**config.mk**
```make
export PLATFORM = asap7
export DESIGN_NAME = mem_access_unit
export DESIGN_NICKNAME = d
export VERILOG_FILES = /design/src/rtl/mem_access_unit.sv
export SDC_FILE = /design/constraint.sdc
export NUM_CORES = 1
export LEC_CHECK = 0
export BUFFER_PORTS_ARGS = -buffer_cell BUFx2_ASAP7_75t_R
export CAP_MARGIN = 10
export CORE_ASPECT_RATIO = 0.7
export CORE_MARGIN = 0.75
export CORE_UTILIZATION = 60
export CORNER = TC
export DETAILED_ROUTE_END_ITERATION = 8
export HOLD_SLACK_MARGIN = 3.0
export PLACE_DENSITY = 0.95
export SYNTH_ARGS = -nofsm -noshare
export SYNTH_HDL_FRONTEND = slang
export SYNTH_SLANG_ARGS = --single-unit
```
**constraint.sdc**
```tcl
# times in ps, capacitances in fF
create_clock -name clk -period 920 [get_ports clk]
set_clock_uncertainty 5 [all_clocks]
set_input_delay 138 -clock clk [delete_from_list [all_inputs] [get_ports clk]]
set_output_delay 138 -clock clk [all_outputs]
set_load 2 [all_outputs]
```
**src/rtl/mem_access_unit.sv**
```systemverilog
`default_nettype none
// ============================================================================
//  Module   : mem_access_unit
//  Brief    : Serialises byte/half/word loads and stores onto a byte-wide
//             memory port, little-endian, with sign/zero extension of loads
//             and rejection of malformed or misaligned requests.
//  Revision : 1.0  initial release
// ============================================================================
module mem_access_unit #(
    parameter int WIDTH = 32
) (
    input  logic             clk,
    input  logic             reset,
    input  logic             memRead,
    input  logic             memWrite,
    input  logic             isByte,
    input  logic             isHalf,
    input  logic             isWord,
    input  logic             isUnsigned,
    input  logic [WIDTH-1:0] addr,
    input  logic [WIDTH-1:0] wdata,
    output logic [WIDTH-1:0] mem_addr,
    output logic [7:0]       mem_wdata,
    output logic             mem_re,
    output logic             mem_we,
    input  logic [7:0]       mem_rdata,
    input  logic             mem_ready,
    output logic [WIDTH-1:0] rdata,
    output logic             busy,
    output logic             done,
    output logic             err
);

    typedef enum logic [1:0] {
        IDLE   = 2'd0,
        ACCESS = 2'd1,
        DONE   = 2'd2
    } state_t;

    localparam logic [1:0] c_SIZE_BYTE = 2'd0;
    localparam logic [1:0] c_SIZE_HALF = 2'd1;
    localparam logic [1:0] c_SIZE_WORD = 2'd2;

    state_t           r_state;
    state_t           w_nextState;

    // Transaction context captured when a request is accepted
    logic [WIDTH-1:0] r_addr;
    logic [WIDTH-1:0] r_wdata;
    logic [1:0]       r_size;
    logic             r_isUnsigned;
    logic             r_isRead;
    logic [1:0]       r_index;
    logic [1:0]       r_lastIdx;
    logic [WIDTH-1:0] r_buf;

    // Registered outputs
    logic [WIDTH-1:0] r_memAddr;
    logic [7:0]       r_memWdata;
    logic             r_memRe;
    logic             r_memWe;
    logic [WIDTH-1:0] r_rdata;
    logic             r_busy;
    logic             r_done;
    logic             r_err;

    // Next-cycle control outputs
    logic             w_memReNext;
    logic             w_memWeNext;
    logic             w_busyNext;
    logic             w_doneNext;
    logic             w_errNext;

    // Request decode
    logic             w_req;
    logic             w_reject;
    logic [1:0]       w_size;
    logic [1:0]       w_lastIdx;

    // Datapath helpers
    logic             w_lastByte;
    logic [1:0]       w_nextIdx;
    logic [WIDTH-1:0] w_bufMerged;
    logic [WIDTH-1:0] w_extended;

    // Decode size (word beats half beats byte) and detect illegal requests
    always_comb begin
        w_req     = memRead | memWrite;
        w_size    = c_SIZE_BYTE;
        w_lastIdx = 2'd0;
        if (isWord) begin
            w_size    = c_SIZE_WORD;
            w_lastIdx = 2'd3;
        end else if (isHalf) begin
            w_size    = c_SIZE_HALF;
            w_lastIdx = 2'd1;
        end
        w_reject = (memRead & memWrite)
                 | ~(isByte | isHalf | isWord)
                 | (~isWord & isHalf & addr[0])
                 | (isWord & (addr[1:0] != 2'b00));
    end

    // Merge the incoming byte into its lane and extend the assembled load
    always_comb begin
        w_lastByte  = (r_index == r_lastIdx);
        w_nextIdx   = r_index + 2'd1;
        w_bufMerged = r_buf;
        w_bufMerged[{r_index, 3'b000} +: 8] = mem_rdata;
        case (r_size)
            c_SIZE_BYTE: w_extended = {{(WIDTH-8){~r_isUnsigned & w_bufMerged[7]}},
                                       w_bufMerged[7:0]};
            c_SIZE_HALF: w_extended = {{(WIDTH-16){~r_isUnsigned & w_bufMerged[15]}},
                                       w_bufMerged[15:0]};
            default:     w_extended = w_bufMerged;
        endcase
    end

    // Next-state and next-control-output logic
    always_comb begin
        w_nextState = r_state;
        w_memReNext = 1'b0;
        w_memWeNext = 1'b0;
        w_busyNext  = 1'b0;
        w_doneNext  = 1'b0;
        w_errNext   = 1'b0;
        case (r_state)
            IDLE: begin
                if (w_req) begin
                    if (w_reject) begin
                        w_nextState = DONE;
                        w_doneNext  = 1'b1;
                        w_errNext   = 1'b1;
                    end else begin
                        w_nextState = ACCESS;
                        w_busyNext  = 1'b1;
                        w_memReNext = memRead;
                        w_memWeNext = memWrite;
                    end
                end
            end
            ACCESS: begin
                if (mem_ready && w_lastByte) begin
                    w_nextState = DONE;
                    w_doneNext  = 1'b1;
                end else begin
                    w_busyNext  = 1'b1;
                    w_memReNext = r_isRead;
                    w_memWeNext = ~r_isRead;
                end
            end
            DONE: begin
                w_nextState = IDLE;
            end
            default: begin
                w_nextState = IDLE;
            end
        endcase
    end

    // State and control-output registers
    always_ff @(posedge clk) begin
        if (reset) begin
            r_state <= IDLE;
            r_memRe <= 1'b0;
            r_memWe <= 1'b0;
            r_busy  <= 1'b0;
            r_done  <= 1'b0;
            r_err   <= 1'b0;
        end else begin
            r_state <= w_nextState;
            r_memRe <= w_memReNext;
            r_memWe <= w_memWeNext;
            r_busy  <= w_busyNext;
            r_done  <= w_doneNext;
            r_err   <= w_errNext;
        end
    end

    // Datapath: capture request, step through bytes, assemble load result
    always_ff @(posedge clk) begin
        if (reset) begin
            r_addr       <= '0;
            r_wdata      <= '0;
            r_size       <= c_SIZE_BYTE;
            r_isUnsigned <= 1'b0;
            r_isRead     <= 1'b0;
            r_index      <= 2'd0;
            r_lastIdx    <= 2'd0;
            r_buf        <= '0;
            r_memAddr    <= '0;
            r_memWdata   <= 8'd0;
            r_rdata      <= '0;
        end else begin
            case (r_state)
                IDLE: begin
                    if (w_req) begin
                        r_addr       <= addr;
                        r_wdata      <= wdata;
                        r_size       <= w_size;
                        r_isUnsigned <= isUnsigned;
                        r_isRead     <= memRead;
                        r_index      <= 2'd0;
                        r_lastIdx    <= w_lastIdx;
                        r_buf        <= '0;
                        if (!w_reject) begin
                            r_memAddr  <= addr;
                            r_memWdata <= wdata[7:0];
                        end
                    end
                end
                ACCESS: begin
                    if (mem_ready) begin
                        if (r_isRead) begin
                            r_buf <= w_bufMerged;
                        end
                        if (w_lastByte) begin
                            if (r_isRead) begin
                                r_rdata <= w_extended;
                            end
                        end else begin
                            r_index    <= w_nextIdx;
                            r_memAddr  <= r_addr + WIDTH'(w_nextIdx);
                            r_memWdata <= r_wdata[{w_nextIdx, 3'b000} +: 8];
                        end
                    end
                end
                default: begin
                end
            endcase
        end
    end

    assign mem_addr  = r_memAddr;
    assign mem_wdata = r_memWdata;
    assign mem_re    = r_memRe;
    assign mem_we    = r_memWe;
    assign rdata     = r_rdata;
    assign busy      = r_busy;
    assign done      = r_done;
    assign err       = r_err;

endmodule
`default_nettype wire

```
==> run summary, run 1 <==
The run finished with clean final reports. At the worst endpoint, the required time is 983 ps. Wire segments on M3 add up to 1.329 mm in the final route. The clock net in this run drives a total of 182 sinks.

Fill cells in the final layout number 1001. The x dimension of the die came out at 19.50 um. For this run, the detailed router's first-pass iteration total came to 4. The category of the worst setup path capture point is a flop. The cell area that synthesis handed to floorplanning was 136.1 um^2.

The worst relative slew slack came out at 18.36%. Clock latency on the worst-skew pair, taken at its later pin, is 86 ps. The post-synthesis net count came out at 1121.

The cell at the root of the clock tree is BUFx4_ASAP7_75t_R. Entering global routing, the biggest net connects 82 pins. Setup violations remaining at the end of the flow were counted as 0.

The most common cell after layout, fill and taps aside is DFFHQNx1_ASAP7_75t_R. The CTS tree is done. The fmax is 1.556 GHz. Once the floorplan was initialized, standard cells occupied 60.96% of the core. The number of buffers inserted by post-CTS setup repair came out at 0.

The count of pins on the block boundary is 158. The vias after detailed routing is 10100. The TritonCTS buffer count is 17.

Setup repair after global routing left no endpoint under its margin. The number of placement rows came out at 46. The static power due to leakage came out at 0.1297 uW. The number of global-route vias before repair is 9095. Dividing the detail-routed via count by the number of cells gives 8.186. The global router's overall resource usage came out at 12.60%. The first routing iteration left 319 violations. The clock input transition at the sequential cells of the worst setup and hold paths is 23 ps.

The post-DP HPWL is 1.979 mm. Summed over all layers, the global routing overflow is 0. Walking the worst path, the cells encountered are BUFx3 -> INVx1 -> NAND2x1 -> AND2x2 -> FAx1 -> INVx1 -> OR4x1 -> OR4x1 -> XNOR2x1 -> OA211x2 -> AOI211x1. The synthesis warning total came out at 1. The total power density per cell area is 4256 nW/um^2.

The top cell types in the final layout, fill and taps aside, are DFFHQNx1_ASAP7_75t_R, BUFx2_ASAP7_75t_R, OA211x2_ASAP7_75t_R. The synthesized netlist cell count came out at 1039. The peak supply drop came out at 1627 uV. The total number of H-tree levels came out at 4. The period utilization came out at 69.85%. STA classifies the critical path startpoint as a flop. The critical path's largest stage delay came out at 101 ps.

The sum of negative setup slack is 0 ps. The first global-routing pass estimated 4.492 mm of wire. With fillers left out, the area of the finished cells amounts to 150.0 um^2. Once placement finished, the instance area stood at 143.7 um^2. The longest clock path from root to sink contains 2 buffers. The number of max-capacitance violations reported came out at 0. In this run, post-CTS repair resized a total of 0 instances.

The number of slew-limit violations in the final report came out at 0. The hold buffer count at CTS is 0. The worst path in the final design needs a cycle of 642.6 ps, including I/O delays and setup. The count of input and output buffers came out at 157. The combined buffer and inverter count along the critical path came out at 3. The highest fanout seen on the critical path is 30. The region available for standard cell placement spans 223.3 um^2. The sequential fraction of the synthesis area is 38.98%.

The routed design has 2.895 mm of wire. In the final layout, the share of cells above drive strength 1 is 37.92%. The die height came out at 14.10 um. The M4 wire length is 403 um. The distinct cell type count after synthesis is 30. The register bit count reported by yosys is 182. The top flip-flop cell by instance count after synthesis is DFFHQNx1_ASAP7_75t_R. The transition time at the pin with the least slew margin is 261.2 ps. The area enclosed by the die boundary came out at 275.1 um^2. The mean cell area of the mapped netlist came out at 0.1310 um^2. 0 antenna diodes ended up in the layout.

The kind of cell with the highest combined delay along the critical path is simple AND/OR/NAND/NOR gates. The total number of nets in the final design came out at 1211. The sum of routed wire segments on M2 came out at 1.050 mm. The post-detailed-route count of antenna-violating nets came out at 0.

The setup path with the least slack is of type reg -> reg. The average wire length per cell after detail routing came out at 2.346 um. From synthesis to final layout, the design area changed by 10.17%. The worst setup slack for register-to-register paths is 277 ps.

The tightest min-delay check is of the reg -> reg type. The final count of hold timing violations is 0. The critical path data arrival time came out at 706 ps. The share of flip-flops with an asynchronous set or reset came out at 0%. The weighted congestion reported at the end of routability-driven placement came out at 0.5608.

For this run, design rule violations remaining after detail routing come to 0. For this design, the slowest cell found on the critical path is OR4x1_ASAP7_75t_R.
-- worst reg2reg max path: stages, from the launching register on --
cell and delay, ps:
DFFHQNx1_ASAP7_75t_R 90, BUFx3_ASAP7_75t_R 62, INVx1_ASAP7_75t_R 40, NAND2x1_ASAP7_75t_R 57, AND2x2_ASAP7_75t_R 54, FAx1_ASAP7_75t_R 34
INVx1_ASAP7_75t_R 28, OR4x1_ASAP7_75t_R 101, OR4x1_ASAP7_75t_R 77, XNOR2x1_ASAP7_75t_R 28, OA211x2_ASAP7_75t_R 33, AOI211x1_ASAP7_75t_R 15
-- synth_stat cells (11+ instances only) --
cell type	count	area share, %
OAI21x1_ASAP7_75t_R	16	1.4
OR4x1_ASAP7_75t_R	14	1.0
DFFHQNx1_ASAP7_75t_R	182	39
AOI21x1_ASAP7_75t_R	23	2.0
OAI22x1_ASAP7_75t_R	14	1.5
XNOR2x2_ASAP7_75t_R	15	1.8
INVx1_ASAP7_75t_R	110	3.5
AOI211x1_ASAP7_75t_R	32	4.1
OR2x2_ASAP7_75t_R	31	2.0
NOR2x1_ASAP7_75t_R	28	1.8
AND3x1_ASAP7_75t_R	17	1.1
OA21x2_ASAP7_75t_R	11	0.82
AOI221x1_ASAP7_75t_R	16	2.4
NAND2x1_ASAP7_75t_R	121	7.8
BUFx2_ASAP7_75t_R	85	4.6
OA211x2_ASAP7_75t_R	140	12
OR3x1_ASAP7_75t_R	53	3.4
AO21x1_ASAP7_75t_R	59	3.8
AND2x2_ASAP7_75t_R	33	2.1
-- worst paths after layout --
check        depth (start not counted)          from            to
max                                 11    r_index[0]  mem_addr[26]
max reg2reg                         11    r_index[0]  mem_addr[26]
min                                  1  mem_addr[19]  mem_addr[19]
min reg2reg                          1  mem_addr[19]  mem_addr[19]
-- per-layer routing --
layer  track usage, %  up-vias  part of all wire, %
M7                  0        -                    0
M6                  0        0                    0
M5              3.557        0                  3.9
M4              3.655      121                   14
M3              23.66      847                   46
M2              30.71     5368                   36
M1                  -     3765                    -
-- area by class of cell --
cell class / count / area [um^2] / area share, %
well taps: 92 / 2.683 / 1.788
multi-input cells: 654 / 71.02 / 47.35
flip-flops and latches: 182 / 53.07 / 35.38
inverters: 110 / 4.826 / 3.217
clock inverters: 12 / 2.114 / 1.409
clock buffers: 20 / 4.214 / 2.809
repair buffers: 164 / 12.07 / 8.048
-- flip-flops by register name, indices dropped and copies added, names as in the netlist, 2 cells and up --
signal and cells:
r_wdata 32, r_addr 32, rdata 32, r_buf 32
mem_wdata 8, r_index 2, r_state 2, mem_addr 32
r_size 2
-- per-stage QoR --
step	total power (uW)	std cells	hold slack [ps]	setup slack, ps	util, %
floorplan	409.2	1039	51.38	434.7	-
global placement	433.8	1202	53.09	305.5	64.33
detailed placement	436.1	1202	52.80	292.0	64.33
CTS	637.1	1234	53.61	281.9	67.16
global route	651.5	1234	55.43	255.5	67.16
finish	638.5	1234	53.46	277.4	67.16
-- power by group --
group	leakage (uW)	internal (uW)	switching [uW]
logic	0.0807	63.7	76.1
registers	0.0407	269	21.5
clock network	0.00831	106	103
-- cells by family (layout without fill, tap and decap cells) --
kind of cell	count (synthesis)	in the layout	share of synthesized area, %
adders and majority gates	1	1	0.1499
buffers and inverters	203	306	8.856
and+or+nand+nor	311	311	20.42
AOI/OAI and AO/OA	316	316	28.43
DFF	182	182	38.98
xor gates and xnor gates	26	26	3.159
Note: power is estimated with default switching activity, not from simulation.
==> run 2: changes to the inputs <==
Settings changed: CORE_UTILIZATION 60 to 52, PLACE_DENSITY 0.95 to 0.89.
Clock period 920 ps to 540 ps, I/O delays scaled along.
==> run 2 against run 1 <==
Net effect: maximum frequency rose by 31%; combinational power rose by 70%; cell count increased by 0.89%; largest power group unchanged; wire length shrank 0.28%; largest cell class unchanged; global-route usage is 1.5 points lower; critical endpoint unchanged; flip-flop and latch count unchanged.
==> run summary, run 2 (synthesis results as in run 1) <==
The area growth from synthesis to final layout is 10.46% (was 10.17%). The vias after detailed routing was 10070 (was 10100). The number of max-capacitance violations reported is 0 (unchanged). The fmax came out at 2.043 GHz (was 1.556 GHz).

The type of the setup path with the least slack is reg -> reg (unchanged). RSZ-0062 raised after global routing: no (unchanged). The total grt overflow came to 0 (unchanged).

The total wirelength of the detailed-routed design came out at 2.887 mm (was 2.895 mm). The tightest hold margin was 20.25 ps (was 53.46 ps). The category of the worst setup path capture point is a flop (unchanged). The DRC violation total after the first TritonRoute iteration is 400 (was 319).

The highest fanout seen on the critical path came out at 22 (was 30). The via density per instance came out at 8.087 (was 8.186). The period utilization came out at 90.66% (was 69.85%).

The weighted congestion reported at the end of routability-driven placement came out at 0.5618 (was 0.5608). The final standard cell area without fillers was 150.4 um^2 (was 150.0 um^2). The x dimension of the die came to 20.84 um (was 19.50 um). The number of iterations in the first detailed-routing pass came out at 4 (unchanged).

The number of cells upsized or downsized after cts is 0 (unchanged). The cell area after placement was 144.4 um^2 (was 143.7 um^2). The peak supply drop was 2510 uV (was 1627 uV). The count of pins on the block boundary is 158 (unchanged). The fraction of layout instances using a drive strength above 1 came out at 38.19% (was 37.92%). The average wire length per cell after detail routing came out at 2.319 um (was 2.346 um). The worst relative slew slack was 28.74% (was 18.36%). The post-layout minimum cycle time is 489.5 ps (was 642.6 ps). The cell at the root of the clock tree is BUFx4_ASAP7_75t_R (unchanged). The number of antenna repair diodes was 0 (unchanged).

The pin count of the biggest net entering global routing came to 118 (was 82). The post-detailed-route count of antenna-violating nets came to 0 (unchanged). The static power due to leakage came out at 0.1303 uW (was 0.1297 uW). The sum of negative setup slack came to 0 ps (unchanged).

The most common cell after layout, fill and taps aside is DFFHQNx1_ASAP7_75t_R (unchanged). The final count of hold timing violations came out at 0 (unchanged). The kind of start point of the critical path was a flop (unchanged). The hold buffer count at CTS was 0 (unchanged).

The TritonCTS buffer count is 17 (unchanged). The total number of H-tree levels came out at 4 (unchanged). The count of unresolved DRC violations after routing was 0 (unchanged).

The clock input transition at the sequential cells of the worst setup and hold paths came out at 19 ps (was 23 ps). The area inside the core boundary came out at 255.8 um^2 (was 223.3 um^2). The number of slew-limit violations in the final report is 0 (unchanged). The global router's overall resource usage was 11.09% (was 12.60%). The layout filler cell count came out at 1285 (was 1001). The share of the core filled with cells came out at 58.80% (was 67.16%). The kind of path behind the tightest hold check is in -> reg (was reg -> reg). The number of placement rows came to 49 (was 46). The worst-case clock buffer depth came out at 2 (unchanged). The critical path's largest stage delay came out at 104 ps (was 101 ps). The number of buffers inserted by post-CTS setup repair was 0 (unchanged). The CTS tree is done (unchanged).

The critical path data arrival time is 552 ps (was 706 ps). The total number of nets in the final design came out at 1216 (was 1211). The die height was 15.04 um (was 14.10 um). The worst endpoint required time is 603 ps (was 983 ps). The area enclosed by the die boundary came out at 313.4 um^2 (was 275.1 um^2).

The total power density per cell area is 7126 nW/um^2 (was 4256 nW/um^2). The global-route wire length before repair is 4.529 mm (was 4.492 mm). Most frequent cells in the layout: DFFHQNx1_ASAP7_75t_R, BUFx2_ASAP7_75t_R, OA211x2_ASAP7_75t_R (unchanged). The setup-violating endpoint count in the final report was 0 (unchanged). The transition time at the pin with the least slew margin is 228.0 ps (was 261.2 ps). The count of input and output buffers is 157 (unchanged). The worst-path cell with the longest stage delay is OR4x1_ASAP7_75t_R (unchanged). List of cells traversed by the critical path: INVx1 -> NAND2x1 -> AND2x2 -> FAx1 -> INVx1 -> OR4x1 -> OR4x1 -> XNOR2x1 -> OA211x2 -> AOI211x1 (was BUFx3 -> INVx1 -> NAND2x1 -> AND2x2 -> FAx1 -> INVx1 -> OR4x1 -> OR4x1 -> XNOR2x1 -> OA211x2 -> AOI211x1). The initial cell density of the core came to 53.23% (was 60.96%). Status: finished, final reports clean (unchanged). The clock insertion delay at the later pin of the skew report is 86 ps (about the same). The number of global-route vias before repair is 8932 (was 9095).

The clock sink total is 182 (unchanged). The post-DP HPWL came out at 2.002 mm (was 1.979 mm).
-- run 2: changes by cell type in the layout (fill, tap and decap cells not counted), sizes merged --
cell and delta:
BUF +8, INV -3
-- run 2: worst paths after layout --
path	startpoint	endpoint	slack (ps)	cells after the start
worst max register to register	r_index[0]	mem_addr[26]	50	10
worst min-delay path	addr[9]	mem_addr[9]	20	3
worst max-delay path	r_index[0]	mem_addr[26]	50	10
worst min register to register	mem_addr[18]	mem_addr[18]	53	1
-- run 2: power by group --
| part | internal (uW) | switching [uW] |
|---|---|---|
| Clock | 178 | 162 |
| Sequential | 458 | 35.8 |
| Combinational | 108 | 129 |
-- run 2: per-stage QoR --
| stage | instances | setup slack, ps | power (uW) |
|---|---|---|---|
| final | 1245 | 50.46 | 1072 |
| after global routing | 1245 | 35.54 | 1097 |
| after CTS | 1245 | 56.05 | 1071 |
| after detailed placement | 1213 | 61.67 | 743.5 |
| after global placement | 1213 | 72.98 | 740.1 |
| after floorplan | 1039 | 54.68 | 697.0 |
-- run 2: area by class of cell --
class	count	area, um^2	area share (%)
multi-input combinational	654	71.02	47.22
sequential	182	53.07	35.29
timing repair buffer	169	12.63	8.396
inverter	110	4.826	3.209
clock buffer	23	4.432	2.947
tap	98	2.858	1.900
clock inverter	9	1.560	1.037
-- run 2: per-layer routing --
| layer | up-vias | GRT usage (%) | wire [um] |
|---|---|---|---|
| M4 | 102 | 2.886 | 361 |
| M5 | 0 | 2.813 | 101 |
| M1 | 3773 | - | - |
| M6 | 0 | 0 | 0 |
| M3 | 775 | 19.68 | 1282 |
| M7 | - | 0 | 0 |
| M2 | 5418 | 29.06 | 1143 |
-- run 2: critical path: cells and delay by family (launching register included) --
kind,cells,cell delay (ps)
compound gates,2,49
xor+xnor,1,28
fa+ha+maj,1,38
buf+inv,2,59
flops,1,67
simple gates,4,222
==> run 3: changes to the inputs <==
Settings changed: CORE_MARGIN 0.75 to default, CORE_UTILIZATION 52 to 58, CTS_BUF_LIST from default to BUFx16f_ASAP7_75t_R, PLACE_DENSITY 0.89 to 0.93.
Clock period 540 ps to 550 ps, I/O delays scaled along.
==> run 3 against run 2 <==
Net effect: maximum frequency increased by 0.16%; clock power grew 28%; global-route usage is 0.55 points higher; critical endpoint unchanged; cell count down 0.32%; critical path type unchanged; register-to-register slack better by 11 ps; worst hold slack better by 26 ps.
==> run summary, run 3 (synthesis results as in run 1) <==
Status: finished, final reports clean (unchanged). The final count of hold timing violations came out at 0 (unchanged). The total number of H-tree levels is 4 (unchanged). The number of buffers inserted by post-CTS setup repair came out at 0 (unchanged).

The static power due to leakage came to 0.1345 uW (was 0.1303 uW). The peak supply drop is 3644 uV (was 2510 uV). The category of the worst setup path capture point is a flop (unchanged). The highest metal layer with signal wires was M5 (unchanged).

The reg-to-reg critical path startpoint was r_index[0] (unchanged). The fraction of layout instances using a drive strength above 1 is 38.19% (unchanged). The global-route wire length before repair came out at 4.517 mm (was 4.529 mm).

The clock insertion delay at the later pin of the skew report is 62 ps (was 86 ps). The sum of routed wire segments on M2 came out at 1.074 mm (was 1.143 mm). The number of placement rows is 47 (was 49). The die height is 14.82 um (was 15.04 um). The post-layout minimum cycle time came out at 488.8 ps (was 489.5 ps).

The clock sink total came to 182 (unchanged). The sum of negative setup slack came out at 0 ps (unchanged). The path depth of the worst reg2reg path is 10 (unchanged).

The initial cell density of the core is 58.78% (was 53.23%). The post-DP HPWL came to 2.031 mm (was 2.002 mm). The area inside the core boundary came out at 231.6 um^2 (was 255.8 um^2). The count of unresolved DRC violations after routing is 0 (unchanged). The total number of nets in the final design came out at 1218 (was 1216).

The transition time at the pin with the least slew margin came out at 206.9 ps (was 228.0 ps). The M3 routed wirelength came out at 1.325 mm (was 1.282 mm). The final cell count without fillers came out at 1241 (was 1245). The share of the core filled with cells came out at 65.61% (was 58.80%). The number of max-capacitance violations reported is 0 (unchanged).

The cell at the root of the clock tree was BUFx16f_ASAP7_75t_R (was BUFx4_ASAP7_75t_R). The number of antenna repair diodes was 0 (unchanged). Most frequent cells in the layout: DFFHQNx1_ASAP7_75t_R, BUFx2_ASAP7_75t_R, OA211x2_ASAP7_75t_R (unchanged). The number of global-route vias before repair was 8961 (was 8932). The post-detailed-route count of antenna-violating nets was 0 (unchanged).

The vias after detailed routing came out at 10140 (was 10070). RSZ-0062 raised after global routing: no (unchanged). The count of pins on the block boundary came out at 158 (unchanged). The kind of start point of the critical path was a flop (unchanged).

The clock input transition at the sequential cells of the worst setup and hold paths is 17 ps (was 19 ps). The average wire length per cell after detail routing came out at 2.335 um (was 2.319 um). The DRC violation total after the first TritonRoute iteration is 323 (was 400). The worst relative slew slack is 35.34% (was 28.74%). The highest fanout seen on the critical path was 22 (unchanged). The M4 wire length is 407 um (was 361 um). The number of slew-limit violations in the final report is 0 (unchanged). The tightest hold margin came to 46.20 ps (was 20.25 ps). The type of the setup path with the least slack is reg -> reg (unchanged). The weighted congestion reported at the end of routability-driven placement came to 0.5806 (was 0.5618). The pin count of the biggest net entering global routing is 78 (was 118).

The TritonCTS buffer count came out at 17 (unchanged). The most common cell after layout, fill and taps aside is DFFHQNx1_ASAP7_75t_R (unchanged). The reg-to-reg critical path endpoint is mem_addr[26] (unchanged).

The end point of the most critical hold path is r_wdata[28] (was mem_addr[9]). The number of iterations in the first detailed-routing pass is 4 (unchanged). The x dimension of the die came out at 20.31 um (was 20.84 um). The hold path depth is 2 (was 3). The CTS tree was done (unchanged).

The total wirelength of the detailed-routed design came out at 2.898 mm (was 2.887 mm). The total grt overflow was 0 (unchanged). The worst setup slack for register-to-register paths came out at 61 ps (was 50 ps). The worst endpoint required time came out at 584 ps (was 603 ps). The global router's overall resource usage came out at 11.64% (was 11.09%).

The fmax is 2.046 GHz (was 2.043 GHz). The startpoint of the worst hold path is wdata[28] (was addr[9]). The total power was 1157 uW (was 1072 uW). The cell count after placement came out at 1211 (was 1213).

The total power density per cell area came out at 7615 nW/um^2 (was 7126 nW/um^2). The via density per instance is 8.174 (was 8.087). The period utilization was 88.87% (was 90.66%). The count of input and output buffers is 157 (unchanged). The critical path data arrival time is 522 ps (was 552 ps). The number of cells upsized or downsized after cts was 0 (unchanged).

The kind of path behind the tightest hold check is in -> reg (unchanged). The hold buffer count at CTS was 0 (unchanged). The area enclosed by the die boundary came out at 301.0 um^2 (was 313.4 um^2).

The worst-case clock buffer depth came to 2 (unchanged). The setup-violating endpoint count in the final report is 0 (unchanged). The area growth from synthesis to final layout came out at 11.62% (was 10.46%).
[run 3: cell count changes in the layout (fill, tap and decap cells not counted), moves of 2 or more]
cell	change
BUFx10_ASAP7_75t_R	-17
BUFx16f_ASAP7_75t_R	+21
BUFx4f_ASAP7_75t_R	-3
CKINVDCx5p33_ASAP7_75t_R	-3
INVx2_ASAP7_75t_R	+2
INVx3_ASAP7_75t_R	+3
[run 3: worst max-delay path by stage]
stage / from / end / slack [ps] / depth (start not counted)
after global placement: r_index[1] / mem_addr[30] / 90 / 10
after detailed placement: r_index[1] / mem_addr[30] / 79 / 10
after floorplan: r_index[0] / mem_addr[26] / 65 / 12
after CTS: r_index[1] / mem_addr[26] / 71 / 10
final: r_index[0] / mem_addr[26] / 61 / 10
after global routing: r_index[1] / mem_addr[26] / 49 / 10
[run 3: per-layer routing]
metal | global-route usage (%) | vias up
M4 | 3.831 | 120
M6 | 0 | 0
M5 | 2.566 | 0
M2 | 28.37 | 5407
M1 | - | 3779
M3 | 22.06 | 838
M7 | 0 | -
[run 3: worst max-delay path, stage by stage (launching register included)]
cell and delay (ps):
DFFHQNx1_ASAP7_75t_R 65, INVx1_ASAP7_75t_R 30, NAND2x1_ASAP7_75t_R 18, AND2x2_ASAP7_75t_R 28
FAx1_ASAP7_75t_R 32, INVx1_ASAP7_75t_R 26, OR4x1_ASAP7_75t_R 98, OR4x1_ASAP7_75t_R 75
XNOR2x1_ASAP7_75t_R 28, OA211x2_ASAP7_75t_R 34, AOI211x1_ASAP7_75t_R 15
[run 3: power by group]
| group | leakage [uW] | switching [uW] | internal [uW] | total (uW) |
|---|---|---|---|---|
| clock | 0.0115 | 167 | 267 | 434 |
| sequential | 0.0407 | 33.4 | 453 | 487 |
| combinational | 0.0822 | 130 | 107 | 237 |
[run 3: final cells by class]
| type | instances | area (um^2) |
|---|---|---|
| Inverter | 110 | 4.826 |
| Timing Repair Buffer | 171 | 12.86 |
| Multi-Input combinational cell | 654 | 71.02 |
| Tap cell | 94 | 2.741 |
| Sequential cell | 182 | 53.07 |
| Clock buffer | 21 | 6.736 |
| Fill cell | 1094 | 79.65 |
| Clock inverter | 9 | 0.7144 |
[run 3: per-stage QoR]
stage          setup slack, ps  cell area, um^2
3_5_place_dp             79.04            144.5
3_3_place_gp             89.71            144.5
5_1_grt                  49.40            152.0
2_1_floorplan            64.68            136.1
6_report                 61.22            152.0
4_1_cts                  70.86            152.0
